===== src/rtl/if_redirect_unit.sv =====
// Fetch PC owner: applies EX redirects, holds on stalls, discards wrong-path fetches.
// Optional REDIRECT_STATS_EN adds saturating redirect/discard counters.
`ifndef PC_WIDTH
`define PC_WIDTH 32
`endif

module if_redirect_unit #(
    parameter logic [`PC_WIDTH-1:0] RESET_PC = '0,
    parameter logic [`PC_WIDTH-1:0] PC_STEP  = `PC_WIDTH'd4
) (
    input  logic                 clk,
    input  logic                 rst,
    input  logic                 i_change_pc,
    input  logic [`PC_WIDTH-1:0] i_alu_pc,
    input  logic                 i_stall,
    input  logic                 i_imem_ready,
    output logic [`PC_WIDTH-1:0] o_pc,
    output logic [`PC_WIDTH-1:0] o_pc_plus4,
    output logic                 o_imem_req,
    output logic                 o_fetch_valid,
    output logic                 o_flush_ifid,
    output logic                 o_flush_idex
`ifdef REDIRECT_STATS_EN
    ,
    output logic [31:0]          o_redirect_cnt,
    output logic [31:0]          o_discard_cnt
`endif
);

    typedef enum logic [1:0] {
        S_BOOT,
        S_RUN,
        S_DISCARD
    } state_t;

    state_t               r_state;
    logic [`PC_WIDTH-1:0] r_pc;
    logic [`PC_WIDTH-1:0] r_pending_pc;
    logic [`PC_WIDTH-1:0] w_pc_seq;
    logic                 w_active;

    assign w_active      = (r_state != S_BOOT);
    assign w_pc_seq      = r_pc + PC_STEP;
    assign o_pc          = r_pc;
    assign o_pc_plus4    = w_pc_seq;
    assign o_imem_req    = w_active;
    assign o_flush_ifid  = i_change_pc & w_active;
    assign o_flush_idex  = i_change_pc & w_active;
    assign o_fetch_valid = (r_state == S_RUN) & ~i_change_pc
                         & ~i_stall & i_imem_ready;

    always_ff @(posedge clk) begin
        if (rst) begin
            r_state      <= S_BOOT;
            r_pc         <= RESET_PC;
            r_pending_pc <= '0;
        end else begin
            unique case (r_state)
                S_BOOT: r_state <= S_RUN;
                S_RUN: begin
                    if (i_change_pc) begin
                        if (i_imem_ready) begin
                            r_pc <= i_alu_pc;
                        end else begin
                            // fetch in flight: o_pc must hold until it returns
                            r_pending_pc <= i_alu_pc;
                            r_state      <= S_DISCARD;
                        end
                    end else if (!i_stall && i_imem_ready) begin
                        r_pc <= w_pc_seq;
                    end
                end
                S_DISCARD: begin
                    if (i_change_pc) begin
                        r_pending_pc <= i_alu_pc;
                    end
                    if (i_imem_ready) begin
                        r_pc    <= i_change_pc ? i_alu_pc : r_pending_pc;
                        r_state <= S_RUN;
                    end
                end
                default: r_state <= S_BOOT;
            endcase
        end
    end

`ifdef REDIRECT_STATS_EN
    always_ff @(posedge clk) begin
        if (rst) begin
            o_redirect_cnt <= '0;
            o_discard_cnt  <= '0;
        end else begin
            if (i_change_pc && w_active && (o_redirect_cnt != '1)) begin
                o_redirect_cnt <= o_redirect_cnt + 32'd1;
            end
            if ((r_state == S_RUN) && i_change_pc && !i_imem_ready
                && (o_discard_cnt != '1)) begin
                o_discard_cnt <= o_discard_cnt + 32'd1;
            end
        end
    end
`endif

endmodule


===== config.mk =====
export PLATFORM = asap7
export DESIGN_NAME = if_redirect_unit
export DESIGN_NICKNAME = d
export VERILOG_FILES = /design/src/rtl/if_redirect_unit.sv
export SDC_FILE = /design/constraint.sdc
export NUM_CORES = 1
export LEC_CHECK = 0
export BUFFER_PORTS_ARGS = -buffer_cell BUFx2_ASAP7_75t_R
export CAP_MARGIN = 20
export CORE_UTILIZATION = 60
export CORNER = TC
export DETAILED_ROUTE_END_ITERATION = 6
export PLACE_DENSITY = 0.9
export SKIP_LAST_GASP = 1
export SLEW_MARGIN = 40
export SYNTH_ARGS = -nofsm -noshare
export SYNTH_HDL_FRONTEND = slang
export SYNTH_SLANG_ARGS = --single-unit
export TNS_END_PERCENT = 30

===== constraint.sdc =====
# times in ps, capacitances in fF
create_clock -name clk -period 945 [get_ports clk]
set_clock_uncertainty 10 [all_clocks]
set_input_delay 94.5 -clock clk [delete_from_list [all_inputs] [get_ports clk]]
set_output_delay 94.5 -clock clk [all_outputs]
set_load 0.5 [all_outputs]

==> results of run 1 <==
==> Yosys cell counts <==
library cell / instances
INVx1_ASAP7_75t_R: 81
DFFHQNx1_ASAP7_75t_R: 66
OA211x2_ASAP7_75t_R: 47
NAND2x1_ASAP7_75t_R: 41
BUFx2_ASAP7_75t_R: 39
AO21x1_ASAP7_75t_R: 25
OR3x1_ASAP7_75t_R: 21
AO221x1_ASAP7_75t_R: 19
XNOR2x2_ASAP7_75t_R: 17
NOR2x1_ASAP7_75t_R: 14
OR2x2_ASAP7_75t_R: 12
OA21x2_ASAP7_75t_R: 11
OR4x1_ASAP7_75t_R: 11
AO222x2_ASAP7_75t_R: 10
OAI21x1_ASAP7_75t_R: 10
AND2x2_ASAP7_75t_R: 9
AOI21x1_ASAP7_75t_R: 8
AOI22x1_ASAP7_75t_R: 7
OR5x1_ASAP7_75t_R: 7
AND3x1_ASAP7_75t_R: 6
AO32x1_ASAP7_75t_R: 4
AOI211x1_ASAP7_75t_R: 3
AO22x1_ASAP7_75t_R: 2
AOI221x1_ASAP7_75t_R: 2
BUFx3_ASAP7_75t_R: 1
NOR3x1_ASAP7_75t_R: 1
OA22x2_ASAP7_75t_R: 1
XOR2x2_ASAP7_75t_R: 1
==> cells in the final DEF, fill, tap and decap left out, types with 4 or more instances in the layout <==
master | synthesis | routed
NAND2x1_ASAP7_75t_R | 41 | 41
BUFx6f_ASAP7_75t_R | 0 | 6
XNOR2x2_ASAP7_75t_R | 17 | 17
AO221x1_ASAP7_75t_R | 19 | 19
AO32x1_ASAP7_75t_R | 4 | 4
AO21x1_ASAP7_75t_R | 25 | 24
NOR2x1_ASAP7_75t_R | 14 | 14
OR2x2_ASAP7_75t_R | 12 | 12
BUFx2_ASAP7_75t_R | 39 | 114
AOI21x1_ASAP7_75t_R | 8 | 8
OA21x2_ASAP7_75t_R | 11 | 11
OA211x2_ASAP7_75t_R | 47 | 47
OR3x1_ASAP7_75t_R | 21 | 21
AOI22x1_ASAP7_75t_R | 7 | 7
AO222x2_ASAP7_75t_R | 10 | 10
AND2x2_ASAP7_75t_R | 9 | 9
INVx1_ASAP7_75t_R | 81 | 81
OR5x1_ASAP7_75t_R | 7 | 7
OR4x1_ASAP7_75t_R | 11 | 11
OAI21x1_ASAP7_75t_R | 10 | 10
AND3x1_ASAP7_75t_R | 6 | 6
DFFHQNx1_ASAP7_75t_R | 66 | 66
==> per-stage QoR <==
step	utilization	hold slack, ps
6_report	0.7087	48.66
5_1_grt	0.7087	43.24
4_1_cts	0.7087	46.63
3_5_place_dp	0.6944	62.64
3_3_place_gp	0.6831	61.55
2_1_floorplan	-	57.70
==> cell type report <==
| cell class | instances | area [um^2] | share of cell area |
|---|---|---|---|
| Clock inverter | 1 | 0.07290 | 0.001083 |
| Tap cell | 72 | 2.100 | 0.03118 |
| Multi-Input combinational cell | 289 | 32.25 | 0.4790 |
| Inverter | 81 | 3.543 | 0.05262 |
| Clock buffer | 14 | 1.283 | 0.01906 |
| Sequential cell | 66 | 19.25 | 0.2858 |
| Timing Repair Buffer | 113 | 8.835 | 0.1312 |
==> state kept, by name, summed over array words and instances, names as in the netlist <==
name,count
o_pc,32
r_state,2
r_pending_pc,32
==> worst register-to-register path: stages, from the launching register on <==
cell and delay, ps:
DFFHQNx1_ASAP7_75t_R 80, OR5x1_ASAP7_75t_R 69, OR4x1_ASAP7_75t_R 85, OR3x1_ASAP7_75t_R 58, OR5x1_ASAP7_75t_R 58, AND3x1_ASAP7_75t_R 23
OAI21x1_ASAP7_75t_R 12
==> cell families after synthesis <==
family | count (synthesis) | synth area share
buf+inv | 121 | 0.1117
xor+xnor | 18 | 0.04981
simple gates | 122 | 0.1917
compound gates | 149 | 0.3147
flops | 66 | 0.3321
==> power by group <==
part / total (mW) / switching (mW) / internal [mW]
Sequential: 0.0942 / 0.00522 / 0.0890
Clock: 0.0503 / 0.0292 / 0.0211
Combinational: 0.0378 / 0.0178 / 0.0200
==> layer usage <==
metal	global-route usage	vias to the layer above	part of all wire
M4	0.03111	78	0.13
M5	0.04458	0	0.049
M7	0	-	0
M1	-	1837	-
M2	0.2492	2521	0.32
M3	0.2457	422	0.50
M6	0	0	0
==> path summary, 6_finish.rpt <==
path | from | to | slack (ps)
worst max-delay path | o_pc[2] | o_pc_plus4[30] | 395
worst min-delay path | i_alu_pc[1] | r_pending_pc[1] | 49
worst max register to register | o_pc[2] | o_pc[30] | 538
worst min register to register | o_pc[30] | o_pc[30] | 61
==> impl.org, run 1 <==
** Final layout
- Layout Cells excl Fill :: 636
- Of the cells placed in the final design, the portion with a size suffix greater than 1 is 0.4202.
- 0 antenna diodes ended up in the layout.
- The final layout contains 597 nets.
- The filler cells instantiated in the layout total 491.
- From synthesis to final layout, the design area changed by 16.18%.
- Final design area excluding fillers :: 67.33 um^2

** Clocking
- CTS HTree Levels :: 3
- Master cell of the clock root buffer :: BUFx2_ASAP7_75t_R
- Post-cts sizing count :: 0
- TritonCTS clock tree :: built
- Clock-pin slew reported for the worst setup and hold paths after clock tree synthesis :: 34 ps
- The clock drives 66 sinks.
- Clock latency on the worst-skew pair, taken at its later pin, is 64 ps.
- Hold bufs inserted after CTS :: 0
- Post-CTS timing repair inserted 0 buffers for setup.
- TritonCTS created 9 clock buffers.
- The longest clock path from root to sink contains 2 buffers.

** Worst setup path
- Among all stages on the critical path, the largest delay is contributed by OR4x1_ASAP7_75t_R.
- Together, buffers and inverters on the worst path number 1.
- Critical Path Most Common Cell :: OR5x1_ASAP7_75t_R
- In this run the worst path has a maximum fanout of 14.
- Startpoint type of the worst setup path :: register
- In this run the number of cells on the critical path is 6.
- For the worst setup path, the data required time is 841 ps.
- Slowest stage delay, CP :: 84 ps
- The signal on the critical path passes through OR5x1 > OR4x1 > OR3x1 > OR5x1 > NAND2x1 > BUFx2.
- FF-to-FF path depth :: 6
- STA classifies the critical path endpoint as an output pin.
- Data arrival at the endpoint of the critical path :: 445 ps
- Broken down by cell family, the worst path's largest delay share belongs to simple AND/OR/NAND/NOR gates.
- Critical path type :: reg2out

** Power and ir drop
- Pwr Density :: 2707 nW/um^2
- The design draws 182.3 uW.
- For this design the static power due to leakage is 62.27 nW.
- Max VDD drop :: 0.0009268 V

** Timing
- In the finished design, the share of the clock period the worst path needs comes to 0.5819.
- Slew at the pin with the worst max-slew slack :: 161.7 ps
- Fmax :: 1.819 GHz
- Final hold viol count :: 0
- Final Slew Violations :: 0
- Final setup violation count :: 0
- In this run the tightest slew margin relative to its limit is 0.4947.
- The routed design could run at a clock period as short as 549.9 ps.
- After routing, the total negative slack on setup checks comes to 0 ps.
- Worst-case setup margin in the final layout :: 395.1 ps
- Setup repair after global routing left no endpoint under its margin.

** Routing
- The first detailed-routing pass ran for 4 iterations.
- Dividing the detail-routed wire length by the instance count gives 2.094 um.
- The count of nets left with antenna violations once routing finished came out at 0.
- Post-DR vias/cell :: 7.638
- Routed M3 length :: 660 um
- Summed over all layers, the routed wires come to 1.332 mm.
- M4 WL post-DR :: 175 um
- After detailed routing, the wire length on M2 is 430 um.
- Post-detailed-route DRC marker count :: 0
- Drt first-iter violations :: 162
- Total vias in the final route :: 4858

** Status
- Run status :: finished, final reports clean

** Synth
- Flip-flop and latch count after synthesis :: 66
- Area share of the largest cell type after synthesis :: 0.3321
- After synthesis, the mean cell area works out to 0.1218 um^2.
- Ranking of synthesized cells by area :: DFFHQNx1_ASAP7_75t_R (33%), OA211x2_ASAP7_75t_R (9.5%), NAND2x1_ASAP7_75t_R (6.2%)
- The number of nets in the synthesized netlist is 513.
- Of the synthesized area, sequential elements account for 0.3321.
- For this run, the number of Yosys warnings is 1.
- Post-synthesis cell count :: 476
- The number of different library cells used by synthesis comes to 28.
- The biggest area contributor in the post-synthesis netlist is DFFHQNx1_ASAP7_75t_R.
- The synthesized netlist occupies a cell area of 57.96 um^2.

** Floorplan
- The core region is 95.00 um^2.
- The die is 11.83 um tall.
- The die covers 139.9 um^2.
- Effective utilization at floorplan :: 0.6100
- Top-level port count :: 105
- Chip width :: 11.83 um
- Num rows :: 36

** Worst hold path
- The worst hold path passes through 2 cells.
- The tightest min-delay check is of the in2reg type.

** Global routing
- Entering global routing, the biggest net connects 41 pins.
- Overall track demand over capacity in global routing :: 0.1172
- Number of global-route vias before repair :: 4663
- The total overflow left after global routing is 0.
- First-pass GRT wire length :: 2.132 mm

** Job
- The tool flagged a number of max-cap violations equal to 0.

** Placed design
- The number of placed instances, taps included, is 621.
- I/O Buffers :: 104
- Routability-driven placement finished with a final weighted congestion of 0.5650.
- Once placement finished, the instance area stood at 65.97 um^2.
- Dpl ws :: 472.1 ps
- Post-DP HPWL :: 967.4 um
No activity file was read; power rests on OpenSTA's default activity.
==> run 2, diff against run 1 <==
--- a/config.mk
+++ b/config.mk
@@ -7,10 +7,10 @@
 export LEC_CHECK = 0
 export BUFFER_PORTS_ARGS = -buffer_cell BUFx2_ASAP7_75t_R
 export CAP_MARGIN = 20
-export CORE_UTILIZATION = 60
+export CORE_UTILIZATION = 55
 export CORNER = TC
 export DETAILED_ROUTE_END_ITERATION = 6
-export PLACE_DENSITY = 0.9
+export PLACE_DENSITY = 0.84
 export SKIP_LAST_GASP = 1
 export SLEW_MARGIN = 40
 export SYNTH_ARGS = -nofsm -noshare
==> constraint.sdc (replaced) <==
# times in ps, capacitances in fF
create_clock -name clk -period 540 [get_ports clk]
set_clock_uncertainty 10 [all_clocks]
set_input_delay 54 -clock clk [delete_from_list [all_inputs] [get_ports clk]]
set_output_delay 54 -clock clk [all_outputs]
set_load 0.5 [all_outputs]
==> run 2 against run 1 <==
  * Combinational power rose by 77%
  * Register-to-register slack got worse by 410 ps
  * Non-clock buffer count rose by 9
  * Via count rose by 0.76%
  * Wire length rose by 0.83%
  * Total power rose by 71%
  * Worst setup slack got worse by 370 ps
  * Global-route usage fell by 0.68 points
  * Die area rose by 7.5%
  * Critical endpoint unchanged
  * Highest routed layer unchanged
==> impl.org, run 2 (synthesized netlist as in run 1, its figures left out) <==
** Status
- Run status :: finished, final reports clean

** Worst setup path
- In this run the critical register-to-register path is launched from o_pc[3].
- The buffering stage count on the worst path with inverters included is 1 (unchanged).
- The worst setup path is captured at an output pin.
- CP Max Fanout :: 14 (unchanged)
- The most critical setup path has its startpoint at o_pc[3].
- In this design, the critical path's most frequently occurring cell is OR5x1_ASAP7_75t_R.
- Walking the worst path, the cells encountered are OR5x1 > OR4x1 > OR3x1 > OR5x1 > NAND2x1 > BUFx2.
- The required arrival time at the worst endpoint was 476 ps (-365 ps).
- Kind of cell adding the most delay to the critical path :: simple AND/OR/NAND/NOR gates
- The critical path's largest stage delay came to 86 ps (+2 ps).
- The slowest stage of the critical path belongs to the cell OR4x1_ASAP7_75t_R.
- Critical path type :: reg2out
- Startpoint type of the worst setup path :: register
- The arrival time at the worst endpoint was 448 ps (+3 ps).

** Power and ir drop
- Power share of the clock group :: 0.255 (-0.021)
- The relative contribution of sequential cells to total power is 0.530 (+0.013).
- Pwr Density :: 4605 nW/um^2 (+70%)
- Tot Pwr :: 311.1 uW (+71%)
- Part of the total power dissipated in combinational logic :: 0.215 (+0.008)
- Leakage dissipation :: 61.30 nW (-1.6%)
- Reported net switching power :: 91.21 uW (+75%)
- The total internal power was 219.8 uW (+69%).
- Max VDD drop :: 0.001980 V (+110%)
- The switching share of power is 0.2932 (+0.007134).

** Floorplan
- Chip width :: 12.27 um (+3.7%)
- The cell row count is 37 (+2.8%).
- Effective utilization at floorplan :: 0.5684 (-0.04161)
- The area enclosed by the die boundary came to 150.4 um^2 (+7.5%).
- Placeable core region :: 102.0 um^2 (+7.3%)
- The die outline height was 12.27 um (+3.7%).
- The count of boundary I/O pins is 105 (unchanged).

** Clocking
- The clock buffer count from CTS was 9 (unchanged).
- Post-cts sizing count :: 0 (unchanged)
- The tree is rooted in a BUFx2_ASAP7_75t_R.
- The hold buffer count at CTS was 0 (unchanged).
- The maximum buffer depth of the clock tree came to 2 (unchanged).
- Latest clock arrival within the worst-skew pair :: 66 ps (+3 ps)
- Total number of clock tree sinks :: 66 (unchanged)
- Post-CTS setup-driven buffer insertion count :: 0 (unchanged)
- The clock slew at the register clock pins of the worst setup and hold paths is 34 ps (about the same).
- TritonCTS clock tree :: built
- CTS HTree Levels :: 3 (unchanged)

** Timing
- The headroom to the max-slew limit is 0.5939 (+0.09917).
- Final setup violation count :: 0 (unchanged)
- Post-route fraction of the period consumed by the critical path :: 0.9490
- Slew at the pin with the worst max-slew slack :: 130.0 ps (-31.73 ps)
- Setup repair after global routing missed its margin :: no
- Final Slew Violations :: 0 (unchanged)
- Final min period :: 512.4 ps
- Setup_tns :: 0 ps (unchanged)
- The number of failing hold endpoints at the final stage came to 0 (unchanged).
- Based on the critical path, the design can be clocked at up to 1.951 GHz.

** Global routing
- The pin count of the biggest net entering global routing came to 47 (+15%).
- First-pass GRT wire length :: 2.158 mm (+1.2%)
- Overflow left after global routing :: 0 (unchanged)
- The number of global-route vias before repair was 4572 (-2.0%).
- Overall track demand over capacity in global routing :: 0.1104 (-0.006787)

** Routing
- The total wirelength of the detailed-routed design came to 1.343 mm (+0.83%).
- The mean routed wirelength per cell came to 2.076 um (-0.89%).
- The via density per instance is 7.566 (-0.95%).
- Total vias in the final route :: 4895 (+0.76%)
- The DRC violation total after the first TritonRoute iteration is 135 (-17%).
- Total iterations of the first detailed-routing run :: 4 (unchanged)
- Post-detailed-route DRC marker count :: 0 (unchanged)
- The number of nets with antenna violations after routing was 0 (unchanged).

** Worst hold path
- Hold_sp :: i_alu_pc[11]
- Tightest Hold Check Type :: in2reg

** Final layout
- Synthesis-to-layout area growth :: 16.55%
- Leaving out fill and tap cells, the most frequent cells in the layout are BUFx2_ASAP7_75t_R (126), INVx1_ASAP7_75t_R (81), DFFHQNx1_ASAP7_75t_R (66).
- Share of cells above drive strength 1 :: 0.4293 (+0.009107)
- The number of nets in the layout was 606 (+1.5%).
- Commonest non-fill, non-tap cell in the layout :: BUFx2_ASAP7_75t_R
- The number of antenna repair diodes is 0 (unchanged).

** Job
- The total of max-cap violations came to 0 (unchanged).

** Placed design
- Post-DP HPWL :: 952.1 um (-1.6%)
- I/O Buffers :: 104 (unchanged)
- The final estimated routing congestion in global placement came to 0.5536 (-2.0%).
## run 2: final timing paths
path | endpoint | slack [ps] | cells after the start
max | o_pc_plus4[30] | 28 | 6
min | r_pending_pc[11] | 6 | 2
max reg2reg | o_pc[26] | 129 | 6
min reg2reg | o_pc[30] | 61 | 2
## run 2: stage by stage
step / cell area (um^2) / setup WS [ps] / std cells / util / hold WS (ps)
final: 67.55 / 27.56 / 647 / 0.6625 / 6.384
after global routing: 67.55 / 10.67 / 647 / 0.6625 / 0.2189
after CTS: 66.75 / 27.78 / 636 / 0.6547 / 3.893
after detailed placement: 65.57 / 106.1 / 621 / 0.6431 / 61.43
after global placement: 65.27 / 111.8 / 619 / 0.6402 / 61.51
after floorplan: 57.96 / 151.7 / 476 / - / 57.70
## run 2: area by class of cell
type	instances	area [um^2]
inverter	81	3.543
clock inverter	2	0.1458
multi-input combinational	289	32.25
clock buffer	13	1.035
timing repair buffer	122	9.171
tap	74	2.158
sequential	66	19.25
fill	601	34.41
## run 2: power by group through the flow
stage / Sequential [mW] / Combinational (mW) / Clock [mW]
after global placement: 0.171 / 0.0641 / 0
after detailed placement: 0.171 / 0.0654 / 0
after global routing: 0.165 / 0.0704 / 0.0851
after CTS: 0.165 / 0.0658 / 0.0800
after floorplan: 0.169 / 0.0489 / 0
final: 0.165 / 0.0669 / 0.0794
## run 2: metal layers
layer | routed length (um) | vias up | track usage
M5 | 40 | 0 | 0.02749
M1 | - | 1855 | -
M7 | 0 | - | 0
M6 | 0 | 0 | 0
M4 | 200 | 57 | 0.05451
M2 | 454 | 2570 | 0.2386
M3 | 647 | 413 | 0.2194
==> run 3, diff against run 2 <==
--- a/config.mk
+++ b/config.mk
@@ -7,10 +7,11 @@
 export LEC_CHECK = 0
 export BUFFER_PORTS_ARGS = -buffer_cell BUFx2_ASAP7_75t_R
 export CAP_MARGIN = 20
-export CORE_UTILIZATION = 55
+export CORE_UTILIZATION = 60
 export CORNER = TC
 export DETAILED_ROUTE_END_ITERATION = 6
-export PLACE_DENSITY = 0.84
+export HOLD_SLACK_MARGIN = 2.0
+export PLACE_DENSITY = 0.9
 export SKIP_LAST_GASP = 1
 export SLEW_MARGIN = 40
 export SYNTH_ARGS = -nofsm -noshare
==> constraint.sdc (replaced) <==
# times in ps, capacitances in fF
create_clock -name clk -period 600 [get_ports clk]
set_clock_uncertainty 10 [all_clocks]
set_input_delay 60 -clock clk [delete_from_list [all_inputs] [get_ports clk]]
set_output_delay 60 -clock clk [all_outputs]
set_load 0.5 [all_outputs]
==> run 3 against run 2 <==
  * Core utilization increased by 3.7 points
  * Critical path type unchanged
  * Combinational power decreased by 13%
  * Wire length decreased by 2.1%
  * Global-route usage increased by 0.49 points
  * Largest power group unchanged
  * Largest cell class unchanged
  * Total power decreased by 12%
  * Die area decreased by 7.0%
  * Worst setup slack improved by 55 ps
  * Highest routed layer unchanged
  * Critical path depth unchanged
  * Via count about the same
==> impl.org, run 3 (synthesized netlist as in run 1, its figures left out) <==
** Status
- Run status :: finished, final reports clean

** Worst setup path
- Worst Setup End Kind :: output pin
- The slowest stage of the critical path is the OR4x1_ASAP7_75t_R cell.
- Data arrival at the endpoint of the critical path :: 447 ps (about the same)
- The worst setup path is of the reg2out kind.
- Terminus of the critical flop-to-flop path :: o_pc[30]
- Launching point of the worst reg2reg path :: o_pc[2]
- The buffering stage count on the worst path with inverters included is 1 (unchanged).
- FF-to-FF path depth :: 6 (unchanged)
- Grouping stages by cell kind, the critical path spends the most delay in simple AND/OR/NAND/NOR gates.
- The slack of the worst reg-to-reg path is 189 ps (+59 ps).
- Critical Path Most Common Cell :: OR5x1_ASAP7_75t_R
- The critical path's largest stage delay is 86 ps (about the same).
- The required arrival time at the worst endpoint was 530 ps (+54 ps).
- Startpoint type of the worst setup path :: register
- Cells along the critical path :: OR5x1 > OR4x1 > OR3x1 > OR5x1 > NAND2x1 > BUFx2
- CP Max Fanout :: 14 (unchanged)

** Floorplan
- The cell row count was 36 (-2.7%).
- Chip width :: 11.83 um (-3.6%)
- Overall die area :: 139.9 um^2 (-7.0%)
- Top-level port count :: 105 (unchanged)
- The starting utilization of the core area is 0.6100 (+0.04161).
- The die outline height came to 11.83 um (-3.6%).
- The placeable core region was 95.00 um^2 (-6.8%).

** Routing
- The total wirelength of the detailed-routed design is 1.315 mm (-2.1%).
- The number of search-and-repair iterations in the first detailed-routing pass came to 4 (unchanged).
- Average wire per standard cell :: 2.084 um (+0.40%)
- Routed M3 length :: 650 um (+0.46%)
- M4 WL post-DR :: 184 um (-8.0%)
- The count of vias placed by the detailed router is 4896 (+0.020%).
- The routed length on M2 is 424 um (-6.6%).
- The residual DRC count was 0 (unchanged).
- The DRC violation total after the first TritonRoute iteration was 131 (-3.0%).
- Post-DR vias/cell :: 7.759 (+2.6%)
- Antenna-violating nets left :: 0 (unchanged)

** Clocking
- TritonCTS clock tree :: built
- The count of buffers added by post-CTS timing repair for setup was 0 (unchanged).
- The number of clock sinks seen by CTS was 66 (unchanged).
- The clock slew at the register clock pins of the worst setup and hold paths came to 33 ps (about the same).
- The H-tree depth came to 3 (unchanged).
- Clock Path Buffers :: 2 (unchanged)
- The clock insertion delay at the later pin of the skew report is 64 ps (-2 ps).
- The clock buffer count from CTS came to 9 (unchanged).
- Hold bufs inserted after CTS :: 0 (unchanged)
- Post-cts sizing count :: 0 (unchanged)
- The root buffer cell chosen for the clock tree is BUFx2_ASAP7_75t_R.

** Final layout
- The fraction of final layout cells sized beyond drive strength 1 came to 0.4150 (-0.01429).
- Final nets :: 594 (-2.0%)
- The count of fill cells added during filler insertion was 521 (-13%).
- Leaving out fill and tap cells, the most frequent cell in the layout is BUFx2_ASAP7_75t_R.
- The number of antenna repair diodes is 0 (unchanged).
- Compared with the post-synthesis result, the final layout area differs by 14.67%.
- Most used cells in the layout excluding fill and tap cells :: BUFx2_ASAP7_75t_R (115), INVx1_ASAP7_75t_R (81), DFFHQNx1_ASAP7_75t_R (66)

** Power and ir drop
- Tot Pwr :: 274.2 uW (-12%)
- Max VDD drop :: 0.001302 V (-34%)
- Leakage dissipation :: 60.39 nW (-1.5%)
- The power density relative to cell area was 4126 nW/um^2 (-10%).

** Worst hold path
- The startpoint identified for the worst hold timing path is i_alu_pc[15].
- For hold timing, the worst endpoint is r_pending_pc[15].
- Number of cells on the worst hold path :: 2 (unchanged)
- Tightest Hold Check Type :: in2reg

** Placed design
- Post-DP HPWL :: 955.4 um (+0.35%)
- Final weighted congestion of routability-driven global placement :: 0.5704 (+3.0%)
- The port buffer count is 104 (unchanged).
- Dpl ws :: 161.8 ps (+55.77 ps)

** Timing
- Fmax :: 1.934 GHz
- The worst path setup slack after routing is 82.82 ps (+55.26 ps).
- The worst-margin pin slew came to 177.4 ps (+47.45 ps).
- The number of failing hold endpoints at the final stage came to 0 (unchanged).
- Final min period :: 517.2 ps
- The final number of max-transition violations came to 0 (unchanged).
- The headroom to the max-slew limit is 0.4456 (-0.1483).
- Setup repair after global routing left no endpoint under its margin.
- Final setup violation count :: 0 (unchanged)
- Post-route fraction of the period consumed by the critical path :: 0.8620
- The aggregate negative setup slack came to 0 ps (unchanged).

** Global routing
- Number of global-route vias before repair :: 4633 (+1.3%)
- Largest net degree at the start of global routing :: 43 (-8.5%)
- First-pass GRT wire length :: 2.103 mm (-2.5%)
- Overflow left after global routing :: 0 (unchanged)
- The total track usage is 0.1153 (+0.004917).

** Job
- The total of max-cap violations is 0 (unchanged).
==> run 3: worst max path at each step <==
stage | from | endpoint | cells after the start
detailed placement | o_pc[2] | o_pc_plus4[30] | 6
global route | o_pc[2] | o_pc_plus4[30] | 6
finish | o_pc[2] | o_pc_plus4[30] | 6
CTS | o_pc[2] | o_pc_plus4[30] | 6
global placement | o_pc[2] | o_pc_plus4[30] | 6
floorplan | o_pc[2] | o_pc_plus4[31] | 6
==> run 3: layout make-up <==
cell class                 count  area [um^2]  area share
multi-input combinational    289        32.25      0.4853
sequential                    66        19.25      0.2896
timing repair buffer         110        8.281      0.1246
inverter                      81        3.543     0.05331
tap                           72        2.100     0.03159
clock buffer                  13        1.035     0.01558
==> run 3: power by group <==
group | switching, mW | leakage, nW | total (mW) | internal [mW]
Sequential | 0.00823 | 14.7 | 0.148 | 0.140
Clock | 0.0430 | 1.02 | 0.0673 | 0.0243
Combinational | 0.0277 | 44.7 | 0.0584 | 0.0307
Total | 0.0789 | 60.4 | 0.274 | 0.195
==> run 3: layer usage <==
layer	global-route usage	vias to the layer above	share of wire
M2	0.2435	2579	0.32
M3	0.2381	413	0.49
M5	0.03614	0	0.043
M1	-	1829	-
M4	0.04478	75	0.14
M7	0	-	0
M6	0	0	0
==> run 3: metrics by stage <==
stage          hold WS, ps  instance area [um^2]  std cells  utilization
2_1_floorplan        57.70                 57.96        476            -
3_3_place_gp         61.62                 65.04        615       0.6846
3_5_place_dp         64.45                 65.42        618       0.6886
4_1_cts              14.84                 66.46        631       0.6995
5_1_grt              10.30                 66.46        631       0.6995
6_report             13.89                 66.46        631       0.6995
